$ cat src/rtl/param_frame_pkg.sv
// Shared definitions for the host parameter frame controller.
//   - Default header bytes, words per frame and inter-byte timeout.
//   - FSM state encoding, which is also exported on the controller's debug port.
package param_frame_pkg;

  localparam int         NWORDS_DEF  = 6;
  localparam logic [7:0] HDR0_DEF    = 8'hA5;
  localparam logic [7:0] HDR1_DEF    = 8'h5A;
  localparam int         TIMEOUT_DEF = 50000;

  typedef enum logic [2:0] {
    ST_IDLE    = 3'd0,
    ST_HDR     = 3'd1,
    ST_PAYLOAD = 3'd2,
    ST_CSUM    = 3'd3,
    ST_PUSH    = 3'd4
  } state_e;

endpackage

$ cat src/rtl/param_frame_ctrl_tmo.sv
// Inter-byte timeout counter for the frame controller.
//   clk, rst_n : clock, async active-low reset
//   arm_i      : count while high (frame in progress); counter held at 0 otherwise
//   load_i     : byte received; reloads the counter and suppresses expiry
//   expire_o   : 1-cycle pulse when TIMEOUT cycles have passed without a byte
module rx_timeout_cnt
  import param_frame_pkg::*;
#(
  parameter int TIMEOUT = TIMEOUT_DEF
) (
  input  logic clk,
  input  logic rst_n,
  input  logic arm_i,
  input  logic load_i,
  output logic expire_o
);

  localparam int            TW   = $clog2(TIMEOUT);
  localparam logic [TW-1:0] LAST = TW'(TIMEOUT - 1);

  logic [TW-1:0] cnt_q, cnt_d;

  // A byte arriving in the expiry cycle wins: load_i masks the pulse.
  assign expire_o = arm_i && !load_i && (cnt_q == LAST);

  always_comb begin
    cnt_d = cnt_q + 1'b1;
    if (!arm_i || load_i || expire_o) cnt_d = '0;
  end

  always_ff @(posedge clk or negedge rst_n) begin
    if (!rst_n) cnt_q <= '0;
    else        cnt_q <= cnt_d;
  end

endmodule

$ cat src/rtl/param_frame_ctrl.sv
// Host parameter frame controller.
// Receives HDR0 HDR1 P0..P(2*NWORDS-1) CSUM, checks header and 8-bit checksum,
// then pushes NWORDS 16-bit words {P(2k),P(2k+1)} into the parameter store.
//   clk, rst_n  : clock, async active-low reset
//   rx_data     : received byte
//   rx_valid    : 1-cycle strobe per byte; there is no back-pressure, a byte
//                 is consumed (or dropped) in the cycle its strobe is high
//   clr         : sync abort; drops wr_en so the store clears
//   wr_data     : word to store, qualified by wr_flag
//   wr_flag     : write strobe, one per word
//   wr_en       : store enable; set on push entry, cleared only by clr/reset
//   frame_ok    : pulse with the last wr_flag of an accepted frame
//   frame_err   : pulse on checksum mismatch or inter-byte timeout
//   busy        : state != IDLE
//   dbg_state_o : current FSM state (state_e encoding)
module param_frame_ctrl
  import param_frame_pkg::*;
#(
  parameter int         WIDTH   = 16,
  parameter int         NWORDS  = NWORDS_DEF,
  parameter logic [7:0] HDR0    = HDR0_DEF,
  parameter logic [7:0] HDR1    = HDR1_DEF,
  parameter int         TIMEOUT = TIMEOUT_DEF
) (
  input  logic             clk,
  input  logic             rst_n,
  input  logic [7:0]       rx_data,
  input  logic             rx_valid,
  input  logic             clr,
  output logic [WIDTH-1:0] wr_data,
  output logic             wr_flag,
  output logic             wr_en,
  output logic             frame_ok,
  output logic             frame_err,
  output logic             busy,
  output logic [2:0]       dbg_state_o
);

  localparam int             NBYTES    = 2 * NWORDS;
  localparam int             CW        = $clog2(NBYTES);
  localparam int             WIW       = $clog2(NWORDS);
  localparam logic [CW-1:0]  LAST_BYTE = CW'(NBYTES - 1);
  localparam logic [WIW-1:0] LAST_WORD = WIW'(NWORDS - 1);

  state_e           state_q, state_d;
  logic [CW-1:0]    cnt_q, cnt_d;
  logic [7:0]       sum_q, sum_d;
  logic [WIW-1:0]   widx_q, widx_d;
  logic [7:0]       buf_q [NBYTES];
  logic             buf_we;
  logic [WIDTH-1:0] wr_data_q, wr_data_d;
  logic             wr_flag_q, wr_flag_d;
  logic             wr_en_q, wr_en_d;
  logic             frame_ok_q, frame_ok_d;
  logic             frame_err_q, frame_err_d;
  logic             busy_q;
  logic             tmo_arm, tmo_exp;
  logic [CW-1:0]    rd_hi_idx, rd_lo_idx;

  assign tmo_arm = (state_q == ST_HDR) || (state_q == ST_PAYLOAD) || (state_q == ST_CSUM);

  rx_timeout_cnt #(.TIMEOUT(TIMEOUT)) u_tmo (
    .clk      (clk),
    .rst_n    (rst_n),
    .arm_i    (tmo_arm),
    .load_i   (rx_valid),
    .expire_o (tmo_exp)
  );

  // Word k lives in bytes 2k (MSB) and 2k+1 (LSB).
  assign rd_hi_idx = {widx_q, 1'b0};
  assign rd_lo_idx = {widx_q, 1'b1};

  always_comb begin
    state_d     = state_q;
    cnt_d       = cnt_q;
    sum_d       = sum_q;
    widx_d      = widx_q;
    buf_we      = 1'b0;
    wr_data_d   = wr_data_q;
    wr_flag_d   = 1'b0;
    wr_en_d     = wr_en_q;
    frame_ok_d  = 1'b0;
    frame_err_d = 1'b0;
    if (clr) begin
      // Abort anything, including a push; the store clears as wr_en falls.
      state_d = ST_IDLE;
      wr_en_d = 1'b0;
    end else if (tmo_exp) begin
      state_d     = ST_IDLE;
      frame_err_d = 1'b1;
    end else begin
      unique case (state_q)
        ST_IDLE: begin
          if (rx_valid && rx_data == HDR0) state_d = ST_HDR;
        end
        ST_HDR: begin
          if (rx_valid) begin
            if (rx_data == HDR1) begin
              state_d = ST_PAYLOAD;
              cnt_d   = '0;
              sum_d   = '0;
            end else if (rx_data != HDR0) begin
              state_d = ST_IDLE;   // a repeated HDR0 keeps us here to resync
            end
          end
        end
        ST_PAYLOAD: begin
          if (rx_valid) begin
            buf_we = 1'b1;
            sum_d  = sum_q + rx_data;
            cnt_d  = cnt_q + 1'b1;
            if (cnt_q == LAST_BYTE) state_d = ST_CSUM;
          end
        end
        ST_CSUM: begin
          if (rx_valid) begin
            if (rx_data == sum_q) begin
              state_d = ST_PUSH;
              widx_d  = '0;
              wr_en_d = 1'b1;      // high before the first strobe
            end else begin
              state_d     = ST_IDLE;
              frame_err_d = 1'b1;
            end
          end
        end
        ST_PUSH: begin
          // Incoming bytes are dropped here.
          wr_flag_d = 1'b1;
          wr_data_d = WIDTH'({buf_q[rd_hi_idx], buf_q[rd_lo_idx]});
          widx_d    = widx_q + 1'b1;
          if (widx_q == LAST_WORD) begin
            frame_ok_d = 1'b1;
            state_d    = ST_IDLE;
          end
        end
        default: state_d = ST_IDLE;
      endcase
    end
  end

  always_ff @(posedge clk or negedge rst_n) begin
    if (!rst_n) begin
      state_q     <= ST_IDLE;
      cnt_q       <= '0;
      sum_q       <= '0;
      widx_q      <= '0;
      wr_data_q   <= '0;
      wr_flag_q   <= 1'b0;
      wr_en_q     <= 1'b0;
      frame_ok_q  <= 1'b0;
      frame_err_q <= 1'b0;
      busy_q      <= 1'b0;
      for (int i = 0; i < NBYTES; i++) buf_q[i] <= '0;
    end else begin
      state_q     <= state_d;
      cnt_q       <= cnt_d;
      sum_q       <= sum_d;
      widx_q      <= widx_d;
      wr_data_q   <= wr_data_d;
      wr_flag_q   <= wr_flag_d;
      wr_en_q     <= wr_en_d;
      frame_ok_q  <= frame_ok_d;
      frame_err_q <= frame_err_d;
      busy_q      <= (state_d != ST_IDLE);
      if (buf_we) buf_q[cnt_q] <= rx_data;
    end
  end

  assign wr_data     = wr_data_q;
  assign wr_flag     = wr_flag_q;
  assign wr_en       = wr_en_q;
  assign frame_ok    = frame_ok_q;
  assign frame_err   = frame_err_q;
  assign busy        = busy_q;
  assign dbg_state_o = state_q;

endmodule
$ cat config.mk
export PLATFORM = ihp-sg13g2
export DESIGN_NAME = param_frame_ctrl
export DESIGN_NICKNAME = d
export VERILOG_FILES = /design/src/rtl/param_frame_pkg.sv /design/src/rtl/param_frame_ctrl_tmo.sv /design/src/rtl/param_frame_ctrl.sv
export SDC_FILE = /design/constraint.sdc
export NUM_CORES = 1
export LEC_CHECK = 0
export BUFFER_PORTS_ARGS = -buffer_cell sg13g2_buf_2
export CORE_MARGIN = 35
export CORE_UTILIZATION = 60
export DETAILED_ROUTE_END_ITERATION = 10
export GPL_TIMING_DRIVEN = 0
export MAX_ROUTING_LAYER = Metal4
export PLACE_DENSITY = 0.81
export RECOVER_POWER = 25
export SLEW_MARGIN = 20
export SYNTH_ARGS = -nofsm -noshare
export SYNTH_HDL_FRONTEND = slang
export SYNTH_SLANG_ARGS = --single-unit
$ cat constraint.sdc
create_clock -name clk -period 1.56 [get_ports clk]
set_input_delay 0.39 -clock clk [delete_from_list [all_inputs] [get_ports clk]]
set_output_delay 0.39 -clock clk [all_outputs]
set_load 0.02 [all_outputs]
# --- Word level (Yosys, flattened, before mapping) ---
# Index checks and enable logic that the tools add are counted.
classes:
  addsub: 4
  n_lt_le_gt_ge: 4
  n_eq_ne: 17
  mux: 54
  n_bitwise: 5
  n_reduce_logical: 21
op_table:
  columns: ["cell", "n"]
  rows:
  - ["96-bit bitwise mux", 1]
  - ["8-bit binary-select mux with 4-bit select", 2]
  - ["8-bit two-way mux", 8]
  - ["3-bit two-way mux", 13]
  - ["8-bit demux with 4-bit select", 1]
  - ["1-bit two-way mux", 21]
  - ["16-bit by 1-bit adder with 16-bit output, second input constant", 1]
  - ["16-bit equality test, second input constant", 1]
  - ["16-bit two-way mux", 1]
  - ["8-bit one-hot mux with 2 select lines", 1]
  - ["5-bit greater-or-equal comparator, second input constant", 3]
  - ["4-bit NOT with 5-bit output", 3]
  - ["3-bit one-hot mux with 5 select lines", 1]
  - ["4-bit two-way mux", 3]
  - ["2-bit nonzero test", 5]
  - ["8-bit adder", 1]
  - ["8-bit by 7-bit equality test with 1-bit output, second input constant", 1]
  - ["8-bit equality test", 1]
  - ["8-bit equality test, second input constant", 1]
  - ["2-bit != test, second input constant", 4]
  - ["8-bit != test, second input constant", 1]
  - ["4-bit one-hot mux with 2 select lines", 1]
  - ["3-bit by 2-bit equality test with 1-bit output, second input constant", 2]
  - ["3-bit equality test, second input constant", 2]
  - ["other kinds (17)", 26]
totals:
  register_bits: 151
  wordCells: 128

# --- Depth between registers and ports, before layout ---
# Gate-level depths: netlist of run 1.
logic_depth:
  depth_word: 8
  mapped_depth: 9

# --- By module ---
# A second synthesis of run 1 with hierarchy kept.
hier_totals:
  cells_unflattened: 663
  hier_area_um2: 13462.1
by_module_without_submodules:
  columns: ["module", "instances", "cells_each", "area_per_inst_um2"]
  rows:
  - ["param_frame_ctrl", 1, 577, 11878.1]
  - ["rx_timeout_cnt", 1, 86, 1584.0]

# --- Worst setup path before layout of run 1 ---
# Ideal clock, no wire load.
synth_timing:
  kind: "input -> register"
  start: "in rx_data[5]"
  end: "reg widx_q[1]"
  arrival_time_ns: 1.339
  required_time_ns: 1.432
  slack_ns: 0.093
  cell_stages: 8
  path_buffers: 1
  path_cell_list: "buf_4 -> xor2_1 -> nor4_1 -> nand4_1 -> or4_1 -> a21o_1 -> o21ai_1 -> o21ai_1"
synth_via:
  elab_chain_cells: 3
synth_lines:
  columns: ["item", "line", "text"]
  rows:
  - ["start: declaration", "param_frame_ctrl.sv:27", "input logic [7:0] rx_data,"]
  - ["8-bit equality test", "param_frame_ctrl.sv:118", "if (rx_data == sum_q) begin"]
  - ["2-bit by 1-bit != test with 1-bit output (no source line)", null, null]
  - ["5-bit AND reduction (no source line)", null, null]
  - ["end signal: assignment", "param_frame_ctrl.sv:160", "widx_q <= widx_d;"]
  - ["end: declaration", "param_frame_ctrl.sv:48", "logic [WIW-1:0] widx_q, widx_d;"]
# No other way between the ends.
# A chain may end at the register's enable or synchronous reset.

# --- Worst setup path after layout of run 1 ---
layout_timing:
  start: "reg state_q[2], in the netlist dbg_state_o[2]"
  end: "reg buf_q[60] (netlist name)"
layout_via:
  elab_chain_cells: 7
layout_lines:
  columns: ["item", "line", "text"]
  rows:
  - ["start: declaration", "param_frame_ctrl.sv:45", "state_e state_q, state_d;"]
  - ["start signal: assignment", "param_frame_ctrl.sv:157", "state_q <= state_d;"]
  - ["3-bit by 1-bit equality test with 1-bit output / 3-bit by 2-bit equality test with 1-bit output (equally long branches)", "param_frame_ctrl.sv:60, param_frame_ctrl.sv:93", null]
  - ["1-bit logical OR (2 in a row)", "param_frame_ctrl.sv:60", "assign tmo_arm = (state_q == ST_HDR) || (state_q == ST_PAYLOAD) || (state_q == ST_CSUM);"]
  - ["1-bit logical AND (2 in a row)", "param_frame_ctrl_tmo.sv:24", "assign expire_o = arm_i && !load_i && (cnt_q == LAST);"]
  - ["1-bit two-way mux (*)", "param_frame_ctrl.sv:89", "end else if (tmo_exp) begin"]
  - ["1-bit two-way mux (*)", "param_frame_ctrl.sv:85", "if (clr) begin"]
  - ["end signal: indexed assignment", "param_frame_ctrl.sv:167", "if (buf_we) buf_q[cnt_q] <= rx_data;"]
  - ["end: declaration", "param_frame_ctrl.sv:49", "logic [7:0] buf_q [NBYTES];"]
# Mark *: on every way between the ends. The rest lies on a longest branch, timed or not.

==> run summary, run 1 <==
The number of rows created at floorplan came out at 38. The multi-input combinational cells in the finished layout cover a total of between 5000 and 6000 um2. The number of routed nets with antenna violations came out at 0. The worst slew margin relative to its limit came out at 0.872. Dividing the detail-routed via count by the number of cells gives around 6.9. The setup-violating endpoint count in the final report came out at 0. The filler cells instantiated in the layout total approximately 810. The worst vdd rail ir drop came out at between 6000 and 7000 uV. The number of hold buffers added after CTS came out at 0. The total inserted antenna cells is 0. The HPWL after detailed placement came out at around 19,000 um. The clock latency at the later pin of the worst-skew pair came out at 0.38 ns.

The floorplan step set the die height to between 200 and 250 um. The static power due to leakage came out at 0.485 uW. In this run, synthesis produced a sequential element count of roughly 150. The average instance area after synthesis came out at 21.3 um2. The total area inside the core boundary comes to around 21,000 um2. The largest individual stage delay along the critical path comes from the cell nand3b_1. The final non-filler cell area came out at 15,600 um2. The final number of hold-violating endpoints came to 0.

Setup repair after global routing could not meet its margin everywhere. Relative to the synthesized area, the layout overhead comes to 18.3%. The internal power is 8650 uW. Max-cap violations in this run came to 0. The clock skew came out at 0.0239 ns. The total global routing overflow is 0. In this run the worst hold path is classified as input pin to register. The clock tree synthesis step divided the H-tree into 5 levels. The ratio of final minimum period to clock period is 0.977. The number of slew-limit violations in the final report is 0.

The checks that failed: max-fanout violations. The post-route DRC violation count came out at 0. The total CTS buffers came out at 49. The post-layout utilization of the core came out at 0.734. The placed instance area is around 14,000 um2. For this run, the number of Yosys warnings is 1. The routability-driven placement congestion ratio is ~0.61. The critical path data arrival time came out at 1.78 ns.

The initial utilization of the core area, before any placement, comes to 0.620. The number of different library cells in the post-synthesis netlist is 31. The post-synthesis sequential area ratio came out at 0.560. The number of max-fanout violations in the final report is 1. The cell repeated most along the worst path is or2_1. The combinational power share came out at 0.053. Across the whole layout, storage elements account for around 7400 um2. Buffers placed on the I/O ports in this run total 28. The post-synthesis cell area came out at 13,200 um2.

After detailed routing, the average wire length per cell comes to roughly 35 um. The initial antenna violation count came out at 0. The die is 218 um wide. The critical path goes through buf_2, or2_1, or2_1, nor2_2, nand3b_1, buf_1, nor2_1, buf_4, mux2_1. The via count of the first global-routing pass is 5,699.

The biggest cell delay along the critical path came out at ~0.20 ns. Before antenna repair, the detailed router went through 4 iterations. STA classifies the critical path startpoint as a register. The clock passes through at most 3 buffers. Synthesis produced slightly above 600 cells. Along the worst path, the maximum fanout reaches 8.

For the pin with the worst max-slew slack, the measured transition is roughly 0.32 ns. Of the total power, the clock network draws 0.426. The type of the setup path with the least slack is register to register. The net switching component of the power came out at 1660 uW. The global-route wire length before repair is 41,000 um. The total via count after detailed routing came out at between 5,000 and 6,000. The flow ran to the end, but the final reports show violations.

The global-route usage over all layers came out at 0.102. The tree is rooted in a buf_8. The relative contribution of sequential cells to total power is 0.521. The total nets after synthesis came out at 631. The switching share of total power came out at 0.161. The post-route minimum period came out at 1.52 ns. The full die area came out at 47,700 um2.

Hold is met by between 0.15 and 0.2 ns. The iteration-0 DRC count of the detailed router is 265. For this block, the routed nets add up to approximately 27,000 um of wire. Entering global routing, the biggest net connects 17 pins. The clock net sink count came out at 151.

STA classifies the critical path endpoint as a register. The maximum clock frequency came out at about 660 MHz. The number of top-level design ports came out at 36. The clock-pin slew on the worst setup and hold paths is 0.02 ns.

Dividing total power by cell area gives a power density of ~660 nW/um2. The flow inserted 0 tap cells. For the worst setup path, the data required time is approximately 1.8 ns. The TritonCTS clock tree is done. The layout cell share with drive strength beyond 1 came out at 0.169. The layout net count came out at slightly below 800.
==> final timing paths <==
kind	start	end	slack [ns]	cells past startpoint
worst min register to register	wr_data[13]	wr_data[13]	0.28	2
max in group asynchronous	rst_n	widx_q[2]	0.43	5
worst max-delay path	dbg_state_o[2]	buf_q[60]	0.04	9
min in group asynchronous	rst_n	buf_q[9]	0.48	3
worst min-delay path	clr	wr_en	0.16	2
worst max register to register	dbg_state_o[2]	buf_q[60]	0.04	9
==> final cells by class <==
cell class	instances	share of cell area
buffer	57	0.0352
clock buffer	49	0.0963
clock inverter	9	0.00313
inverter	13	0.00453
multi-input combinational	396	0.337
sequential	151	0.473
timing repair buffer	95	0.0504
==> placed cells by master, fill, tap and decap left out, types with 5 or more instances in the layout <==
master,n
a21o_1,5
buf_8,37
nor3_1,9
buf_4,9
xnor2_1,12
buf_2,57
nand2b_1,9
a22oi_1,18
nor2_1,38
o21ai_1,39
mux4_1,16
nand2_1,41
mux2_1,114
buf_16,16
or2_1,8
inv_1,22
nand3_1,11
dfrbpq_1,151
nor4_1,8
buf_1,82
a21oi_1,14
nor2_2,5
xor2_1,13
nand4_1,11
==> per-layer routing <==
metal   track usage  up-vias  wire, um
Metal1            -     2611         -
Metal4      0.00170        0      1260
Metal3        0.124      144     12300
Metal2        0.174     2584     13300
Metal5            -        -         0
==> state kept, by name, summed over array words and instances (netlist names) <==
name / flops
wr_data: 16
frame_err: 1
wr_en: 1
widx_q: 3
buf_q: 96
wr_flag: 1
u_tmo.cnt_q: 16
frame_ok: 1
sum_q: 8
busy: 1
dbg_state_o: 3
cnt_q: 4
==> power by group through the flow <==
stage / registers, uW / logic (uW) / clock network [uW]
5_1_grt: 5380 / 591 / 4580
4_1_cts: 5370 / 549 / 4410
6_report: 5370 / 552 / 4390
2_1_floorplan: 5430 / 314 / 0
3_5_place_dp: 5410 / 541 / 0
3_3_place_gp: 5430 / 492 / 0
==> synthesized netlist by cell type <==
library cell / instances / area, um2
a21o_1: 5 / 63.5
a21oi_1: 14 / 127
a221oi_1: 2 / 29.0
a22oi_1: 18 / 195
and2_1: 4 / 36.3
and3_1: 2 / 25.4
buf_1: 30 / 218
buf_2: 24 / 218
buf_4: 4 / 58.1
buf_8: 1 / 23.6
dfrbpq_1: 151 / 7400
inv_1: 13 / 70.8
mux2_1: 114 / 2070
mux4_1: 16 / 610
nand2_1: 42 / 305
nand2b_1: 10 / 90.7
nand3_1: 11 / 99.8
nand3b_1: 3 / 38.1
nand4_1: 11 / 120
nor2_1: 40 / 290
nor2_2: 3 / 32.7
nor2b_1: 3 / 27.2
nor3_1: 9 / 81.6
nor3_2: 1 / 16.3
nor4_1: 10 / 109
o21ai_1: 39 / 354
or2_1: 9 / 81.6
or3_1: 4 / 50.8
or4_1: 1 / 14.5
xnor2_1: 12 / 174
xor2_1: 13 / 189
==> through the flow <==
step	setup TNS [ns]	power [uW]	setup slack (ns)	cells
final	0	10300	0.0362	770
after global routing	-1.01	10500	-0.0571	770
after CTS	0	10300	0.00398	765
after detailed placement	-12.57	5960	-0.431	705
after global placement	-125.60	5920	-0.870	647
after floorplan	0	5750	0.0933	619
==> kinds of logic (layout without fill, tap and decap cells) <==
kind of cell,count (synthesis),after routing,synth area share
AND/OR/NAND/NOR,163,163,0.107
buffers and inverters,72,223,0.0445
flip-flops,151,151,0.560
multiplexers,130,130,0.203
AO/OA/AOI/OAI,78,78,0.0582
XOR/XNOR,25,25,0.0275
==> what timing repair did <==
action | 4_1_cts | 5_1_grt
pin swaps | 1 | 5
setup endpoints to repair | 32 | 98
setup buffers | 2 | 7
resized for setup | 5 | 26
==> critical path, delay by kind of cell, from the launching register on <==
kind | cells | cell delay (ns)
buf+inv | 3 | 0.40
mux | 1 | 0.18
simple gates | 5 | 0.65
flops | 1 | 0.17
(Power assumes the default switching activity.)
==> run 2, diff against run 1 <==
--- a/config.mk
+++ b/config.mk
@@ -6,6 +6,7 @@
 export NUM_CORES = 1
 export LEC_CHECK = 0
 export BUFFER_PORTS_ARGS = -buffer_cell sg13g2_buf_2
+export CAP_MARGIN = 20
 export CORE_MARGIN = 35
 export CORE_UTILIZATION = 60
 export DETAILED_ROUTE_END_ITERATION = 10
==> constraint.sdc (replaced) <==
create_clock -name clk -period 1.56 [get_ports clk]
set_input_delay 0.156 -clock clk [delete_from_list [all_inputs] [get_ports clk]]
set_output_delay 0.156 -clock clk [all_outputs]
set_load 0.02 [all_outputs]
==> run summary, run 2 (synthesis results as in run 1) <==
The run finished, with violations left. The checks that failed: max-fanout violations. The number of top-level design ports came out at 36. The worst-path maximum fanout is 8. The initial antenna violation count is 0. The full die area came out at 47,700 um2. CTS placed an instance of buf_8 at the clock tree root. The post-route minimum period is 1.51 ns. After detailed routing, the average wire length per cell comes to about 35 um. Across the run, the number of max-cap violations was 0. The number of slew-limit violations in the final report was 0.

The routability-driven placement congestion ratio came out at around 0.61. The total inserted antenna cells came out at 0. STA classifies the critical path endpoint as a register. The number of detailed-routing iterations run before antenna repair is 4. The die span in x came out at approximately 220 um.

The static power due to leakage is just under 0.5 uW. The via count of the first global-routing pass came to between 5,000 and 6,000. The worst slew margin relative to its limit is 0.863.

The iteration-0 DRC count of the detailed router came out at about 290. The total global routing overflow is 0. The total via count after detailed routing is ~5,300. The maximum clock frequency came out at 664 MHz. For the worst-skew pair, the clock arrives at the later sink with an insertion delay of between 0.3 and 0.4 ns. Setup repair after global routing could not meet its margin everywhere. For this design the ratio of total power to cell area is 658 nW/um2. The detail route stage leaves a number of antenna-violating nets equal to 0. The count of buffers added on input and output ports is 28. The clock tree buffer depth is 3. The register with the most flip-flops in the layout has 96 of them. The number of H-tree levels is 5.

After detailed routing, the number of remaining DRC violations is 0. The number of well-tap cells placed came out at 0. The aggregate negative setup slack is 0 ns.

Traced cell by cell, the critical path runs through buf_2, or2_1, or2_1, nor2_2, nand3b_1, buf_1, nor2_1, buf_4, mux2_1. The ratio of final minimum period to clock period came out at 0.966. The library cells used most frequently in the layout, excluding fill and tap cells, are dfrbpq_1, mux2_1, buf_1, buf_2, nand2_1. The HPWL after detailed placement came out at about 19,000 um. The initial core utilization is 0.620. The layout cell share with drive strength beyond 1 is 0.161. The family of cells with the greatest summed delay on the critical path is simple AND/OR/NAND/NOR gates. The height of the die is approximately 220 um. The sum of routed wire length over all layers came out at 27,000 um. The biggest cell delay along the critical path is 0.20 ns. The number of rows created at floorplan came out at 38.

The min-delay analysis places its worst path in the category input pin to register. Buffers inserted during clock tree synthesis total roughly 50. The clock-pin slew on the worst setup and hold paths came out at 0.03 ns. The clock skew came out at 0.0149 ns. The register area is about 7400 um2.

The global-route usage over all layers is 0.102. The vias per cell is 6.89. Ranked by flip-flop count, first place goes to buf_q. The slowest stage of the critical path belongs to the cell nand3b_1.

The required time at the worst-slack endpoint is between 1.5 and 2 ns. The most numerous cell type found on the critical path is or2_1. The count of placed standard cells in the final layout, fillers left out is slightly below 800. The number of inserted filler cells in the final layout came out at approximately 810. The critical path data arrival time came out at around 1.8 ns. The worst vdd rail ir drop came out at around 15,000 uV. The multi-input combinational cell area is 5260 um2. The number of max-fanout violations in the final report is 1. The most common cell after layout, fill and taps aside is dfrbpq_1.

At the pin with the least slew margin, the transition time is 0.344 ns. The layout net count is slightly below 800. Setup violations remaining at the end of the flow were counted as 0. The synthesis-to-layout area growth is 18.7%. Counting every sink on the clock net gives approximately 150.

The TritonCTS clock tree is done. The cell count after placement came out at around 700. The type of the setup path with the least slack is register to register.

The global-route wire length before repair came out at 41,100 um. The core area is approximately 21,000 um2. The maximum number of pins on one net before global-route repair is 17. The sort of element at the start of the critical path is a register.

The number of buffers and inverters on the critical path is 3. The final number of hold-violating endpoints is 0.
[run 2: changes by cell type in the layout (fill, tap and decap cells not counted), sizes merged]
cell,previous run,this run
dlygate4sd3,0,5
[run 2: routing by layer]
layer / up-vias / routed length, um / global-route usage
Metal5: - / 0 / -
Metal4: 0 / 1200 / 0.00188
Metal3: 141 / 12200 / 0.124
Metal2: 2574 / 13500 / 0.175
Metal1: 2628 / - / -
[run 2: cell type report]
| cell class | instances | share of cell area |
|---|---|---|
| buffer | 57 | 0.0350 |
| clock buffer | 49 | 0.0959 |
| timing repair buffer | 100 | 0.0549 |
| inverter | 13 | 0.00451 |
| sequential | 151 | 0.471 |
| clock inverter | 9 | 0.00312 |
| multi-input combinational | 396 | 0.335 |
[run 2: repair_timing]
action,4_1_cts,5_1_grt
endpoints found under the hold margin,3,2
endpoints found under the setup margin,26,94
hold buffers,3,2
pin swaps,1,4
setup buffers,2,7
resized for setup,4,22
[run 2: worst reg2reg max path, delay by kind of cell (launching register included)]
kind	cells	stage delay [ns]
multiplexers	1	0.18
AND/OR/NAND/NOR	5	0.66
buffers and inverters	3	0.39
flip-flops	1	0.17
[run 2: path summary, 6_finish.rpt]
check	startpoint	to	slack, ns	cells after the start
worst max-delay path	dbg_state_o[2]	buf_q[61]	0.05	9
worst min register to register	wr_data[13]	wr_data[13]	0.29	2
max in group asynchronous	rst_n	dbg_state_o[2]	0.63	5
worst max register to register	dbg_state_o[2]	buf_q[61]	0.05	9
worst min-delay path	rx_data[3]	buf_q[3]	0.01	2
min in group asynchronous	rst_n	buf_q[9]	0.27	3
[run 2: per-stage QoR]
step | util | power [uW] | hold slack (ns) | setup WS (ns) | area [um2]
finish | 0.737 | 10300 | 0.0132 | 0.0532 | 15700
global route | 0.737 | 10600 | 0.000832 | -0.0289 | 15700
CTS | 0.728 | 10300 | 0.00231 | 0.0139 | 15500
detailed placement | 0.652 | 5960 | 0.276 | -0.197 | 13900
global placement | 0.632 | 5920 | 0.273 | -0.636 | 13500
floorplan | - | 5750 | 0.209 | 0.231 | 13200
[run 2: power by group]
group	internal (uW)	switching [uW]	total, uW
Sequential	5340	30.4	5370
Clock	3050	1340	4390
Combinational	260	299	559
Total	8660	1670	10300
==> run 3, diff against run 2 <==
--- a/config.mk
+++ b/config.mk
@@ -7,12 +7,14 @@
 export LEC_CHECK = 0
 export BUFFER_PORTS_ARGS = -buffer_cell sg13g2_buf_2
 export CAP_MARGIN = 20
+export CELL_PAD_IN_SITES_DETAIL_PLACEMENT = 1
+export CELL_PAD_IN_SITES_GLOBAL_PLACEMENT = 1
 export CORE_MARGIN = 35
-export CORE_UTILIZATION = 60
+export CORE_UTILIZATION = 51
 export DETAILED_ROUTE_END_ITERATION = 10
 export GPL_TIMING_DRIVEN = 0
 export MAX_ROUTING_LAYER = Metal4
-export PLACE_DENSITY = 0.81
+export PLACE_DENSITY_LB_ADDON = 0.1
 export RECOVER_POWER = 25
 export SLEW_MARGIN = 20
 export SYNTH_ARGS = -nofsm -noshare
==> run summary, run 3 (synthesis results as in run 1) <==
The flow ran to the end, but the final reports show violations. The checks that failed: max-fanout violations. In the global route stage, Metal2 resource usage came out at 0.173.

The power per cell area is roughly 660 nW/um2. Traced cell by cell, the critical path runs through buf_2, or2_1, or2_1, or2_1, nor4_1, buf_2, mux2_1. The total via count after detailed routing came out at between 5,000 and 6,000.

The vias per cell came out at 6.77. The slowest cell on the critical path is nor4_1. The routability-driven placement congestion ratio came out at 0.622.

VDD sags by at most ~9900 uV. The via count of the first global-routing pass is about 5,800. The global-route Metal4 utilization is 0. On the final layout, the worst clock skew is between 0.01 and 0.015 ns.

The number of slew-limit violations in the final report was 0. The library cell used most frequently in the layout, excluding fill and tap cells, is dfrbpq_1. The critical path in this run is classified as register to register. The family of cells with the greatest summed delay on the critical path is simple AND/OR/NAND/NOR gates. The ratio of final minimum period to clock period came out at 0.991.

The maximum clock frequency came out at around 650 MHz. The total buffers and inverters traversed by the critical path is 2. The register with the most flip-flops is buf_q. The critical path endpoint category is a register. In this run the tightest slew margin relative to its limit is 0.873. The clock tree buffer depth came out at 3. The layout cell share with drive strength beyond 1 came out at 0.161. The sum of routed wire length over all layers came out at between 20,000 and 30,000 um. The static power due to leakage came out at 0.616 uW. The TritonCTS clock tree is done. The number of detailed-routing iterations run before antenna repair came out at 4. The later pin in the worst-skew pair is clocked with a latency of around 0.38 ns. In this run the clock root is driven by a buf_8. The initial antenna violation count is 0. Of all nets on the critical path, the largest fanout is 8.

The measured slew at the worst slew-check pin came out at roughly 0.32 ns. The global-route usage over all layers came out at 0.0989. The HPWL after detailed placement is about 21,000 um.

The post-layout worst setup margin is ~0.014 ns. The required time at the worst-slack endpoint is between 1.5 and 2 ns. The total global routing overflow is 0. The critical path data arrival time is 1.80 ns. For this configuration, the core starts out at a cell density of 0.530.

The count of buffers added on input and output ports is 28. After global routing, the most crowded layer is Metal2. After clock tree synthesis, the clock-pin slew on the worst setup and hold paths is approximately 0.03 ns. The final non-filler cell area is about 16,000 um2.

The number of routed nets with antenna violations is 0. The number of flip-flops in the largest register came out at 96. The flow inserted 0 tap cells. In the routed design, unresolved DRC markers number 0. Setup repair after global routing could not meet its margin everywhere. At the end of the flow, the number of nets in the layout was a little under 800. After layout, the minimum clock period comes to 1.55 ns. The sort of element at the start of the critical path is a register.

The die span in x is between 200 and 250 um. The reported max-cap violation count came out at 0. The setup-violating endpoint count in the final report is 0. Counting cells, the worst reg-to-reg path comes to 7. The number of cells on the critical path came out at 7. The clock net sink count came out at 151.

By instance count, the cell type seen most on the critical path is or2_1. The number of top-level design ports came out at 36. The maximum number of pins on one net before global-route repair came out at 17. The full die area is about 53,000 um2.

From bottom edge to top edge, the die measures approximately 230 um. The repair_antennas step left the layout with diodes totalling 0. The iteration-0 DRC count of the detailed router is 280. The total CTS buffers is 49. The final number of hold-violating endpoints was 0.

The worst slack at placement came out at -0.216 ns. The area growth from synthesis to layout is 19.2%. The number of H-tree levels came out at 5. In the global route stage, Metal3 resource usage came out at 0.119. In this run the worst hold path is classified as input pin to register. The global-route wire length before repair came out at approximately 44,000 um. The number of stages on the worst hold path came out at 2. The placed instance area came out at ~14,000 um2. On the worst path, the slowest cell contributes a delay of between 0.2 and 0.3 ns. In this run the standard cell core region covers around 25,000 um2. The number of max-fanout violations in the final report is 1. The mean routed wirelength per cell is about 37 um.

Leaving out fill and tap cells, the most frequent cells in the layout are dfrbpq_1, mux2_1, buf_1, buf_2, nand2_1. In this run the core area contains roughly 40 standard-cell rows.
==> run 3: cell types whose count changed in the layout (fill, tap and decap cells not counted), sizes merged <==
cell and change:
buf +7
==> run 3: per-stage QoR <==
stage	utilization	setup TNS, ns	total power, uW	hold slack [ns]	std cells
floorplan	-	0	5750	0.209	619
global placement	0.540	-91.49	5930	0.272	647
detailed placement	0.557	-3.80	5960	0.277	705
CTS	0.625	0	10400	0.00405	771
global route	0.632	-1.12	10600	0.00953	782
finish	0.632	0	10400	0.0141	782
==> run 3: what timing repair did <==
| item | CTS | global route |
|---|---|---|
| hold buffers | 5 | 0 |
| endpoints found under the hold margin | 6 | 0 |
| setup endpoints to repair | 36 | 100 |
| setup buffers | 3 | 13 |
| cloned | 0 | 0 |
| pin swaps | 1 | 9 |
| gates resized for setup | 7 | 19 |
==> run 3: path summary, 6_finish.rpt <==
path | slack [ns] | to | from
worst max register to register | 0.01 | buf_q[91] | dbg_state_o[2]
min in group asynchronous | 0.24 | sum_q[6] | rst_n
worst min register to register | 0.28 | wr_data[13] | wr_data[13]
worst max-delay path | 0.01 | buf_q[91] | dbg_state_o[2]
max in group asynchronous | 0.47 | buf_q[81] | rst_n
worst min-delay path | 0.01 | buf_q[7] | rx_data[7]
==> run 3: cell type report <==
| cell class | instances | area, um2 |
|---|---|---|
| Inverter | 13 | 70.8 |
| Clock buffer | 49 | 1500 |
| Clock inverter | 9 | 49.0 |
| Timing Repair Buffer | 107 | 907 |
| Buffer | 57 | 544 |
| Sequential cell | 151 | 7400 |
| Multi-Input combinational cell | 396 | 5270 |
| Fill cell | 1422 | 9170 |
==> run 3: where the power goes <==
| group | internal [uW] | switching (uW) | total, uW |
|---|---|---|---|
| combinational | 260 | 305 | 565 |
| sequential | 5340 | 32.0 | 5370 |
| clock | 3060 | 1390 | 4450 |
| total | 8660 | 1730 | 10400 |
==> run 3: metal layers <==
metal / part of all wire / routed length [um] / vias to the layer above
Metal1: - / - / 2652
Metal2: 0.53 / 15600 / 2578
Metal3: 0.45 / 13200 / 61
Metal4: 0.014 / 421 / 0
Metal5: 0 / 0 / -
